<file path="config.mk">
export PLATFORM = ihp-sg13g2
export DESIGN_NAME = melody_sequencer
export DESIGN_NICKNAME = d
export VERILOG_FILES = /design/src/rtl/melody_sequencer.sv
export SDC_FILE = /design/constraint.sdc
export NUM_CORES = 1
export LEC_CHECK = 0
export ABC_AREA = 1
export BUFFER_PORTS_ARGS = -buffer_cell sg13g2_buf_2
export CAP_MARGIN = 20
export CELL_PAD_IN_SITES_DETAIL_PLACEMENT = 0
export CELL_PAD_IN_SITES_GLOBAL_PLACEMENT = 1
export CORE_MARGIN = 25
export CORE_UTILIZATION = 45
export DETAILED_ROUTE_END_ITERATION = 8
export PLACE_DENSITY = 0.89
export RECOVER_POWER = 25
export SLEW_MARGIN = 20
export SYNTH_ARGS = -nofsm -noshare
export SYNTH_HDL_FRONTEND = slang
export SYNTH_SLANG_ARGS = --single-unit
export TNS_END_PERCENT = 10
</file>
<file path="constraint.sdc">
create_clock -name clk -period 1.9 [get_ports clk]
set_input_delay 0.19 -clock clk [delete_from_list [all_inputs] [get_ports clk]]
set_output_delay 0.19 -clock clk [all_outputs]
set_load 0.05 [all_outputs]
</file>
<file path="src/rtl/melody_sequencer.sv">
// melody_sequencer: walks a combinational melody table note by note, timing each
// note in beats (CLKS_PER_BEAT clocks each) with an optional silent gap afterwards.
// Supports loop mode, pause (freeze + mute), stop, and optional preemptive restart.
module melody_sequencer #(
  parameter int IDX_W         = 5,
  parameter int SEL_W         = 4,
  parameter int LEN_W         = 4,
  parameter int CLKS_PER_BEAT = 12500000,
  parameter int GAP_CLKS      = 0,
  parameter int PREEMPT       = 1
) (
  input  logic             clk,
  input  logic             reset,
  input  logic             start,
  input  logic [SEL_W-1:0] melody_sel,
  input  logic             loop_en,
  input  logic             stop,
  input  logic             pause,
  input  logic [3:0]       tbl_tone,
  input  logic [LEN_W-1:0] tbl_len,
  input  logic             tbl_silenceN,
  output logic [SEL_W-1:0] tbl_sel,
  output logic [IDX_W-1:0] tbl_idx,
  output logic [3:0]       tone,
  output logic             sound_en,
  output logic             busy,
  output logic             done
);

  localparam int BC_W = (CLKS_PER_BEAT > 1) ? $clog2(CLKS_PER_BEAT) : 1;
  localparam int GC_W = (GAP_CLKS > 0) ? $clog2(GAP_CLKS + 1) : 1;
  localparam logic [BC_W-1:0]  BC_LAST  = BC_W'(CLKS_PER_BEAT - 1);
  localparam logic [GC_W-1:0]  GC_LAST  = GC_W'((GAP_CLKS > 0) ? (GAP_CLKS - 1) : 0);
  localparam logic [IDX_W-1:0] IDX_LAST = '1;
  localparam logic [LEN_W-1:0] LEN_ONE  = LEN_W'(1);

  typedef enum logic [1:0] {
    S_IDLE,
    S_LOAD,
    S_PLAY,
    S_GAP
  } state_t;

  state_t           state_q, state_d;
  logic [SEL_W-1:0] tbl_sel_q, tbl_sel_d;
  logic [IDX_W-1:0] tbl_idx_q, tbl_idx_d;
  logic [3:0]       tone_q, tone_d;
  logic             sound_en_q, sound_en_d;
  logic             busy_q, busy_d;
  logic             done_q, done_d;
  logic             loop_q, loop_d;
  logic             rest_q, rest_d;
  logic [LEN_W-1:0] beats_q, beats_d;
  logic [BC_W-1:0]  beat_cnt_q, beat_cnt_d;
  logic [GC_W-1:0]  gap_cnt_q, gap_cnt_d;
  logic             advance;
  logic             end_mel;

  // Next-state logic: stop beats start beats pause; pause freezes every counter.
  always_comb begin
    state_d    = state_q;
    tbl_sel_d  = tbl_sel_q;
    tbl_idx_d  = tbl_idx_q;
    tone_d     = tone_q;
    loop_d     = loop_q;
    rest_d     = rest_q;
    beats_d    = beats_q;
    beat_cnt_d = beat_cnt_q;
    gap_cnt_d  = gap_cnt_q;
    done_d     = 1'b0;
    advance    = 1'b0;
    end_mel    = 1'b0;

    if (stop && (state_q != S_IDLE)) begin
      state_d = S_IDLE;
    end else if (start && ((state_q == S_IDLE) || (PREEMPT != 0))) begin
      tbl_sel_d = melody_sel;
      loop_d    = loop_en;
      tbl_idx_d = '0;
      state_d   = S_LOAD;
    end else if (!pause) begin
      case (state_q)
        S_LOAD: begin
          if (tbl_len != '0) begin
            tone_d     = tbl_tone;
            rest_d     = !tbl_silenceN;
            beats_d    = tbl_len;
            beat_cnt_d = '0;
            state_d    = S_PLAY;
          end else begin
            end_mel = 1'b1;
          end
        end
        S_PLAY: begin
          if (beat_cnt_q == BC_LAST) begin
            beat_cnt_d = '0;
            beats_d    = beats_q - LEN_ONE;
            if (beats_q == LEN_ONE) begin
              if (GAP_CLKS > 0) begin
                gap_cnt_d = '0;
                state_d   = S_GAP;
              end else begin
                advance = 1'b1;
              end
            end
          end else begin
            beat_cnt_d = beat_cnt_q + 1'b1;
          end
        end
        S_GAP: begin
          if (gap_cnt_q == GC_LAST) begin
            advance = 1'b1;
          end else begin
            gap_cnt_d = gap_cnt_q + 1'b1;
          end
        end
        default: ;
      endcase

      // The last table slot has no successor, so it ends the melody without a table read.
      if (advance) begin
        if (tbl_idx_q == IDX_LAST) begin
          end_mel = 1'b1;
        end else begin
          tbl_idx_d = tbl_idx_q + 1'b1;
          state_d   = S_LOAD;
        end
      end

      // An empty melody at index 0 cannot loop, otherwise it would spin in LOAD forever.
      if (end_mel) begin
        if (loop_q && (tbl_idx_q != '0)) begin
          tbl_idx_d = '0;
          state_d   = S_LOAD;
        end else begin
          state_d = S_IDLE;
          done_d  = 1'b1;
        end
      end
    end

    sound_en_d = (state_d == S_PLAY) && !rest_d && !pause;
    busy_d     = (state_d != S_IDLE);
  end

  // State and output registers with synchronous reset.
  always_ff @(posedge clk) begin
    if (reset) begin
      state_q    <= S_IDLE;
      tbl_sel_q  <= '0;
      tbl_idx_q  <= '0;
      tone_q     <= '0;
      sound_en_q <= 1'b0;
      busy_q     <= 1'b0;
      done_q     <= 1'b0;
      loop_q     <= 1'b0;
      rest_q     <= 1'b0;
      beats_q    <= '0;
      beat_cnt_q <= '0;
      gap_cnt_q  <= '0;
    end else begin
      state_q    <= state_d;
      tbl_sel_q  <= tbl_sel_d;
      tbl_idx_q  <= tbl_idx_d;
      tone_q     <= tone_d;
      sound_en_q <= sound_en_d;
      busy_q     <= busy_d;
      done_q     <= done_d;
      loop_q     <= loop_d;
      rest_q     <= rest_d;
      beats_q    <= beats_d;
      beat_cnt_q <= beat_cnt_d;
      gap_cnt_q  <= gap_cnt_d;
    end
  end

  assign tbl_sel  = tbl_sel_q;
  assign tbl_idx  = tbl_idx_q;
  assign tone     = tone_q;
  assign sound_en = sound_en_q;
  assign busy     = busy_q;
  assign done     = done_q;

endmodule

</file>
==> flow_summary.json, run 1 <==
{
  "cts.htree.levels": 3,
  "grt_pass1_wl_um": 12900,
  "final_hold_viol_count": 0,
  "synth-seq-cells": 48,
  "cts_setup_buffers": 0,
  "place.gp.congestion": 0.482,
  "min_period_ns": 1.65,
  "path_cells": "nand2_2 > nor2b_2 > nand2_2 > nor2_1 > nand3_1 > nand2_1 > nand3_1 > nor2b_2 > nand3_1 > nand2_1 > a21oi_2 > nand2_1 > nand2_1 > nand2_1",
  "slowest_delay_ns": 0.23,
  "post_dp_cell_area_um2": 5300,
  "rsz0062_at_grt": "no",
  "clkLatencyLatePin_ns": 0.24,
  "tns_ns": 0,
  "wl_metal3_um": 3240,
  "drt-wirelength-per-cell_um": 19.2,
  "yosysSeqAreaShare": 0.510,
  "tightest_slew_ns": 0.274,
  "maxCapViolations": 0,
  "place_hpwl_um": 6360,
  "initialDrtViolationCount": 147,
  "clk_pin_slew_ns": 0.05,
  "cts_sinks": 48,
  "cts_root_buffer": "buf_4",
  "max-vdd-ir-drop_mv": 7.33,
  "io_buffers": 34,
  "cp.arrival_ns": 1.77,
  "postSynthAreaPerCell_um2": 14.5,
  "worstPathRequired_ns": 2.02,
  "cts_buffers": 9,
  "dpl_worst_slack_ns": 0.176,
  "finalNetCount": 434,
  "grt_pass1_vias": 2245,
  "drtAntennaViolNets": 0,
  "hp-class": "in -> reg",
  "drive_gt1_frac": 0.133,
  "drc_errors": 0,
  "antenna_found_initial": 0,
  "synth_area_um2": 4610,
  "critPathBufInv": 0,
  "wl_metal2_um": 4570,
  "fin_area_um2": 5410,
  "total_power_uw": 1920,
  "firstDrtPassIters": 4,
  "dp.cells": 404,
  "status": "finished clean",
  "critPathMostFrequentCell": "nand2_1",
  "cts_resized": 0,
  "start_util": 0.467,
  "via_per_inst": 5.16,
  "dieArea_um2": 22900,
  "end_kind": "flip-flop",
  "finalWirelength_um": 7920,
  "grt_use_total": 0.0507,
  "timing.slew.headroom": 0.891,
  "synth_cells": 317,
  "instances_no_fill": 413,
  "slowest_stage": "dfrbpq_1",
  "yosysWarnings": 1,
  "crit_family": "simple AND/OR/NAND/NOR gates",
  "hold_buffers": 0,
  "cts_buffer_depth": 2,
  "fp.dieW_um": 151,
  "grt-ovfl-total": 0,
  "critical_path_class": "reg -> reg",
  "setup_viol_count_final": 0,
  "antenna_cells": 0,
  "cts_tree": "built",
  "report.final.slew_viol_count": 0,
  "cp_max_fo": 5,
  "drv_fanout": 0,
  "wl_metal4_um": 110,
  "vias": 2133,
  "chipHeight_um": 151,
  "num_tap_cells": 0,
  "power.leakage_uw": 0.291,
  "setup_ws_ns": 0.251,
  "synth_cell_type_count": 26,
  "post-route-period-util": 0.868,
  "fin_skew_ns": 0.00829,
  "timing.fmax_ghz": 0.606,
  "grt_start_max_net_pins": 9,
  "cellPowerDensity_nw_per_um2": 354,
  "rows": 26,
  "ios": 35,
  "cp-start-kind": "flip-flop",
  "area_delta_synth_final_pct": 17.4,
  "core_um2": 9860
}
## cell families after synthesis
logic type                after synthesis  share of synthesized area
DFF                                    48                      0.510
buffers and inverters                  54                     0.0685
and+or+nand+nor                       151                      0.284
xor gates and xnor gates                4                     0.0126
other                                   1                    0.00158
AOI/OAI and AO/OA                      59                      0.122
## metrics by stage
stage	hold slack [ns]	util
after CTS	0.129	0.551
after global placement	0.274	0.538
final	0.138	0.549
after floorplan	0.269	-
after global routing	0.128	0.549
after detailed placement	0.279	0.538
## cell usage after synthesis (all sizes together)
master,n,area [um^2]
nand2,49,374
dfrbpq,48,2350
a22oi,1,10.8
o21ai,20,181
nor2b,13,136
nand2b,1,9.07
a21oi,34,314
buf,4,29.0
xor2,1,14.5
nand3,11,99.8
and3,5,63.5
nand3b,1,12.7
tiehi,1,7.26
a221oi,4,58.1
nor3,27,267
nor4,4,43.5
xnor2,3,43.5
inv,50,287
nor2,40,305
## sequential cells by signal, indices dropped and copies added (netlist names)
| register | cells |
|---|---|
| loop_q | 1 |
| tbl_idx | 5 |
| beats_q | 4 |
| tbl_sel | 4 |
| rest_q | 1 |
| beat_cnt_q | 24 |
| tone | 4 |
| state_q | 2 |
| done | 1 |
| sound_en | 1 |
| busy | 1 |
## layout make-up
cell class              count  area [um^2]
repair buffers             44          357
tie cells                  48          348
inverters                  50          287
multi-input cells         214         1940
flip-flops and latches     48         2350
fillers                   582         4450
clock buffers               9          131
## final timing paths
path / from / to / slack (ns) / depth (start not counted)
setup / recovery: beat_cnt_q[0]$_SDFFE_PP0P_ / busy$_SDFF_PP0_ / 0.25 / 14
hold / removal: reset / beat_cnt_q[16]$_SDFFE_PP0P_ / 0.14 / 2
setup reg to reg: beat_cnt_q[0]$_SDFFE_PP0P_ / busy$_SDFF_PP0_ / 0.25 / 14
hold reg to reg: tone[2]$_SDFFE_PP0P_ / tone[2]$_SDFFE_PP0P_ / 0.29 / 2
## power breakdown
group	switching, uW	internal [uW]	total [uW]
registers	8.99	1390	1400
clock network	217	174	391
logic	90.1	37.4	128
total	316	1600	1920
## worst register-to-register path, delay by kind of cell, from the launching register on
kind            cells  stage delay (ns)
compound gates      1             0.11
flops               1             0.23
simple gates       13             1.18
## layer usage
layer / vias to the layer above / share of wire / GRT usage
Metal5: - / 0 / 0
Metal4: 0 / 0.014 / 0
Metal3: 17 / 0.41 / 0.0778
Metal2: 903 / 0.58 / 0.131
Metal1: 1213 / - / -
## placed cells by master (no fill, tap or decap), types with 5 or more instances in the layout
| cell | n |
|---|---|
| buf_4 | 9 |
| nor2b_1 | 8 |
| o21ai_1 | 20 |
| tiehi | 48 |
| buf_2 | 21 |
| dfrbpq_1 | 48 |
| nand2_2 | 6 |
| nor3_1 | 24 |
| and3_1 | 5 |
| nand3_1 | 11 |
| inv_1 | 44 |
| inv_2 | 5 |
| a21oi_1 | 33 |
| nand2_1 | 43 |
| nor2_1 | 36 |
| nor2b_2 | 5 |
| buf_1 | 23 |
Power figures use the tool's default switching activity.
==> run 2, diff against run 1 <==
==> constraint.sdc (replaced) <==
create_clock -name clk -period 1.52 [get_ports clk]
set_input_delay 0.152 -clock clk [delete_from_list [all_inputs] [get_ports clk]]
set_output_delay 0.152 -clock clk [all_outputs]
set_load 0.05 [all_outputs]
==> flow_summary.json, run 2 (same netlist as run 1, synthesis figures left out) <==
{
  "status": "finished clean",
  "core_um2": 9860,
  "largest_register_ffs": 24,
  "power.leakage_uw": 0.275,
  "grt_pass1_vias": 2288,
  "place.gp.congestion": 0.481,
  "min_period_ns": 1.49,
  "cts_buffers": 9,
  "cts.htree.levels": 3,
  "intPower_uw": 2010,
  "via_per_inst": 5.24,
  "final_hold_viol_count": 0,
  "post-route-period-util": 0.981,
  "cellPowerDensity_nw_per_um2": 424,
  "maxCapViolations": 0,
  "cts_buffer_depth": 2,
  "finish.utilization": 0.578,
  "max-vdd-ir-drop_mv": 6.64,
  "reg2reg_from": "beat_cnt_q[0]$_SDFFE_PP0P_",
  "hp-class": "in -> reg",
  "hold_buffers": 0,
  "tightest_slew_ns": 0.229,
  "holdPathStages": 2,
  "regMostFlops": "beat_cnt_q",
  "report.final.slew_viol_count": 0,
  "drt-wirelength-per-cell_um": 19.9,
  "rows": 26,
  "worstHoldStart": "reset",
  "antenna_found_initial": 0,
  "worstPathRequired_ns": 1.63,
  "setup_ws_ns": 0.0282,
  "fp.dieW_um": 151,
  "finalNetCount": 460,
  "firstDrtPassIters": 4,
  "rsz0062_at_grt": "yes",
  "slowest_stage": "dfrbpq_2",
  "ios": 35,
  "cts_root_buffer": "buf_4",
  "place_hpwl_um": 6810,
  "vias": 2300,
  "final_cell_mix": "48 x tiehi, 46 x buf_1, 42 x inv_1",
  "p_sw_frac": 0.169,
  "end_kind": "flip-flop",
  "worstReg2RegEnd": "beat_cnt_q[21]$_SDFFE_PP0P_",
  "critical_path_class": "reg -> reg",
  "drc_errors": 0,
  "chipHeight_um": 151,
  "num_tap_cells": 0,
  "grt-ovfl-total": 0,
  "antenna_cells": 0,
  "p_sw_uw": 407,
  "setup_viol_count_final": 0,
  "drive_gt1_frac": 0.194,
  "drv_fanout": 0,
  "timing.slew.headroom": 0.909,
  "drtAntennaViolNets": 0,
  "fin_skew_ns": 0.00672,
  "initialDrtViolationCount": 119,
  "clk_pin_slew_ns": 0.05,
  "area_delta_synth_final_pct": 23.6,
  "clkLatencyLatePin_ns": 0.23,
  "holdPathEnd": "beat_cnt_q[22]$_SDFFE_PP0P_",
  "finalWirelength_um": 8740,
  "grt_start_max_net_pins": 9,
  "cp_max_fo": 5,
  "p_seq_frac": 0.724,
  "ff2ff_setup_slack_ns": 0.03,
  "slowest_delay_ns": 0.21,
  "cp-start-kind": "flip-flop",
  "tns_ns": 0,
  "rr_worst_depth": 14,
  "cts_sinks": 48,
  "cp.arrival_ns": 1.60,
  "grt_pass1_wl_um": 13500,
  "cts_tree": "built",
  "dieArea_um2": 22900,
  "power_frac_comb": 0.071,
  "grt_use_total": 0.0535,
  "io_buffers": 34,
  "clkPwrFrac": 0.205,
  "start_util": 0.467,
  "critPathMostFrequentCell": "nand2_2",
  "dpl_worst_slack_ns": 0.00499,
  "path_cells": "nand2_2 > nor2b_2 > nand2_2 > nor2b_2 > nand3_1 > nor3_2 > nand2_2 > inv_2 > nand3_1 > nor2_2 > nand2_2 > nor2b_2 > inv_1 > a21oi_1",
  "timing.fmax_ghz": 0.670,
  "final_common_cell": "tiehi"
}
[run 2: cell types whose count changed in the layout (fill, tap and decap cells not counted), sizes merged]
cell / previous run / this run
buf: 53 / 79
[run 2: worst max-delay path by stage]
stage,from,end,slack (ns),cells past startpoint
after CTS,beat_cnt_q[0]$_SDFFE_PP0P_,beat_cnt_q[23]$_SDFFE_PP0P_,0.02,14
after detailed placement,beat_cnt_q[7]$_SDFFE_PP0P_,busy$_SDFF_PP0_,0.005,15
after floorplan,beat_cnt_q[0]$_SDFFE_PP0P_,beat_cnt_q[21]$_SDFFE_PP0P_,0.16,14
after global placement,beat_cnt_q[18]$_SDFFE_PP0P_,busy$_SDFF_PP0_,0.05,14
after global routing,beat_cnt_q[16]$_SDFFE_PP0P_,tbl_idx[2]$_SDFFE_PP0P_,-0.09,15
final,beat_cnt_q[0]$_SDFFE_PP0P_,beat_cnt_q[21]$_SDFFE_PP0P_,0.03,14
[run 2: critical path, delay by kind of cell (launching register included)]
kind	cells	cell delay [ns]
compound gates	1	0.05
buf+inv	2	0.09
simple gates	11	1.02
flops	1	0.21
[run 2: final cells by class]
class | instances | area [um^2]
tie cells | 48 | 348
fillers | 579 | 4160
repair buffers | 70 | 552
flip-flops and latches | 48 | 2370
inverters | 50 | 290
clock buffers | 9 | 131
multi-input cells | 214 | 2010
[run 2: power groups by stage]
stage / sequential (uW) / clock (uW) / combinational (uW)
floorplan: 1800 / 0 / 77.5
global placement: 1770 / 0 / 166
detailed placement: 1770 / 0 / 168
CTS: 1750 / 519 / 169
global route: 1750 / 561 / 191
finish: 1750 / 495 / 171
[run 2: per-stage QoR]
step	instance area (um^2)	total power (uW)	cells	hold WS (ns)
after global placement	5380	1940	415	0.275
after detailed placement	5380	1940	415	0.280
after global routing	5700	2500	439	0.0772
after floorplan	4950	1880	364	0.269
after CTS	5520	2440	425	0.0851
final	5700	2410	439	0.0987
[run 2: repair_timing]
item                       4_1_cts  5_1_grt
setup endpoints to repair        3       16
pin swaps                        0       12
setup buffers                    1       14
resized for setup                0       29
gates cloned                     0        0
[run 2: layer usage]
| layer | share of wire | track usage | routed length [um] |
|---|---|---|---|
| Metal4 | 0.014 | 0 | 123 |
| Metal3 | 0.39 | 0.0763 | 3440 |
| Metal2 | 0.59 | 0.146 | 5170 |
| Metal5 | 0 | 0 | 0 |
==> run 3, diff against run 2 <==
--- a/config.mk
+++ b/config.mk
@@ -15,6 +15,7 @@
 export DETAILED_ROUTE_END_ITERATION = 8
 export PLACE_DENSITY = 0.89
 export RECOVER_POWER = 25
+export SETUP_SLACK_MARGIN = 0.2
 export SLEW_MARGIN = 20
 export SYNTH_ARGS = -nofsm -noshare
 export SYNTH_HDL_FRONTEND = slang
==> flow_summary.json, run 3 (same netlist as run 1, synthesis figures left out) <==
{
  "cts_buffer_depth": 2,
  "cellPowerDensity_nw_per_um2": 392,
  "num_tap_cells": 0,
  "maxCapViolations": 0,
  "tns_ns": 0,
  "cts_buffers": 9,
  "cts.htree.levels": 3,
  "worstReg2RegEnd": "tbl_idx[2]$_SDFFE_PP0P_",
  "rsz0062_at_grt": "yes",
  "holdWs_ns": 0.110,
  "critPathLaunch": "beat_cnt_q[8]$_SDFFE_PP0P_",
  "holdPathStages": 2,
  "largest_register_ffs": 24,
  "worstHoldStart": "reset",
  "holdPathEnd": "beat_cnt_q[22]$_SDFFE_PP0P_",
  "antenna_cells": 0,
  "regMostFlops": "beat_cnt_q",
  "hp-class": "in -> reg",
  "drv_fanout": 0,
  "post_dp_cell_area_um2": 5380,
  "grt_start_max_net_pins": 9,
  "start_util": 0.467,
  "cp_max_fo": 3,
  "final_common_cell": "buf_1",
  "place_hpwl_um": 6550,
  "initialDrtViolationCount": 162,
  "wl_metal3_um": 3610,
  "finalWirelength_um": 9470,
  "worstPathRequired_ns": 1.62,
  "clkLatencyLatePin_ns": 0.23,
  "fin_skew_ns": 0.00626,
  "drtAntennaViolNets": 0,
  "cp.arrival_ns": 1.56,
  "cts_sinks": 48,
  "cts_root_buffer": "buf_4",
  "via_per_inst": 5.27,
  "fin_area_um2": 6210,
  "area_delta_synth_final_pct": 34.7,
  "final_hold_viol_count": 0,
  "finalNetCount": 493,
  "fp.dieW_um": 151,
  "wl_metal4_um": 403,
  "rows": 26,
  "grt-ovfl-total": 0,
  "rr_worst_depth": 14,
  "min_period_ns": 1.46,
  "report.final.slew_viol_count": 0,
  "status": "finished clean",
  "post-route-period-util": 0.962,
  "antenna_found_initial": 0,
  "total_power_uw": 2430,
  "vias": 2489,
  "grt_pass1_vias": 2417,
  "timing.fmax_ghz": 0.684,
  "tightest_slew_ns": 0.226,
  "ff2ff_setup_slack_ns": 0.06,
  "drt-wirelength-per-cell_um": 20.1,
  "firstDrtPassIters": 4,
  "drive_gt1_frac": 0.292,
  "core_um2": 9860,
  "io_buffers": 34,
  "drc_errors": 0,
  "critical_path_class": "reg -> reg",
  "power.leakage_uw": 0.248,
  "final_cell_mix": "69 x buf_1, 48 x tiehi, 35 x inv_1",
  "timing.slew.headroom": 0.910,
  "setup_viol_count_final": 0,
  "reg2reg_from": "beat_cnt_q[8]$_SDFFE_PP0P_",
  "max-vdd-ir-drop_mv": 3.51,
  "grt_use_total": 0.0553,
  "place.gp.congestion": 0.482,
  "hold_buffers": 0,
  "end_kind": "flip-flop",
  "clk_pin_slew_ns": 0.05,
  "dieArea_um2": 22900,
  "cp-start-kind": "flip-flop",
  "grt_pass1_wl_um": 14000,
  "cts_tree": "built",
  "wl_metal2_um": 5460,
  "ios": 35,
  "chipHeight_um": 151
}
==> run 3: metrics by stage <==
step / util / instances / setup WS, ns
after global placement: 0.546 / 415 / 0.0509
after global routing: 0.629 / 472 / -0.0583
after floorplan: - / 364 / 0.163
after detailed placement: 0.546 / 415 / -0.00580
final: 0.629 / 472 / 0.0585
after CTS: 0.594 / 454 / 0.126
==> run 3: timing repair <==
item | in CTS | in global routing
gates resized for setup | 39 | 52
endpoints found under the setup margin | 20 | 33
pin swaps | 16 | 23
setup buffers | 30 | 18
==> run 3: final cells by class <==
cell class                      count  area [um^2]
Sequential cell                    48         2380
Tie cell                           48          348
Inverter                           50          314
Multi-Input combinational cell    214         2160
Fill cell                         549         3650
Clock buffer                        9          131
Timing Repair Buffer              103          873
==> run 3: layer usage <==
metal	part of all wire	up-vias	GRT usage
Metal2	0.58	1092	0.147
Metal5	0	-	0
Metal3	0.38	60	0.0815
Metal1	-	1337	-
Metal4	0.043	0	0.000823
==> run 3: critical path, stage by stage, from the launching register on <==
cell and delay, ns:
dfrbpq_1 0.19, inv_2 0.05, nand2_2 0.06, nor2_2 0.07, nand2_2 0.07, nor2_2 0.07
nand3_1 0.08, nand2_1 0.06, nand3_1 0.12, nor2b_2 0.09, nand3_1 0.13, buf_2 0.13
a21oi_2 0.07, nand2_1 0.06, a21oi_1 0.07
==> run 3: where the power goes <==
group / switching (uW) / internal, uW
Combinational: 125 / 61.0
Clock: 275 / 218
Sequential: 10.9 / 1740
==> run 3: worst max path at each step <==
stage,to,slack [ns],cells past startpoint
floorplan,beat_cnt_q[21]$_SDFFE_PP0P_,0.16,14
global placement,busy$_SDFF_PP0_,0.05,14
detailed placement,tbl_idx[4]$_SDFFE_PP0P_,-0.006,13
CTS,tbl_idx[2]$_SDFFE_PP0P_,0.13,13
global route,tbl_idx[2]$_SDFFE_PP0P_,-0.06,14
finish,tbl_idx[2]$_SDFFE_PP0P_,0.06,14
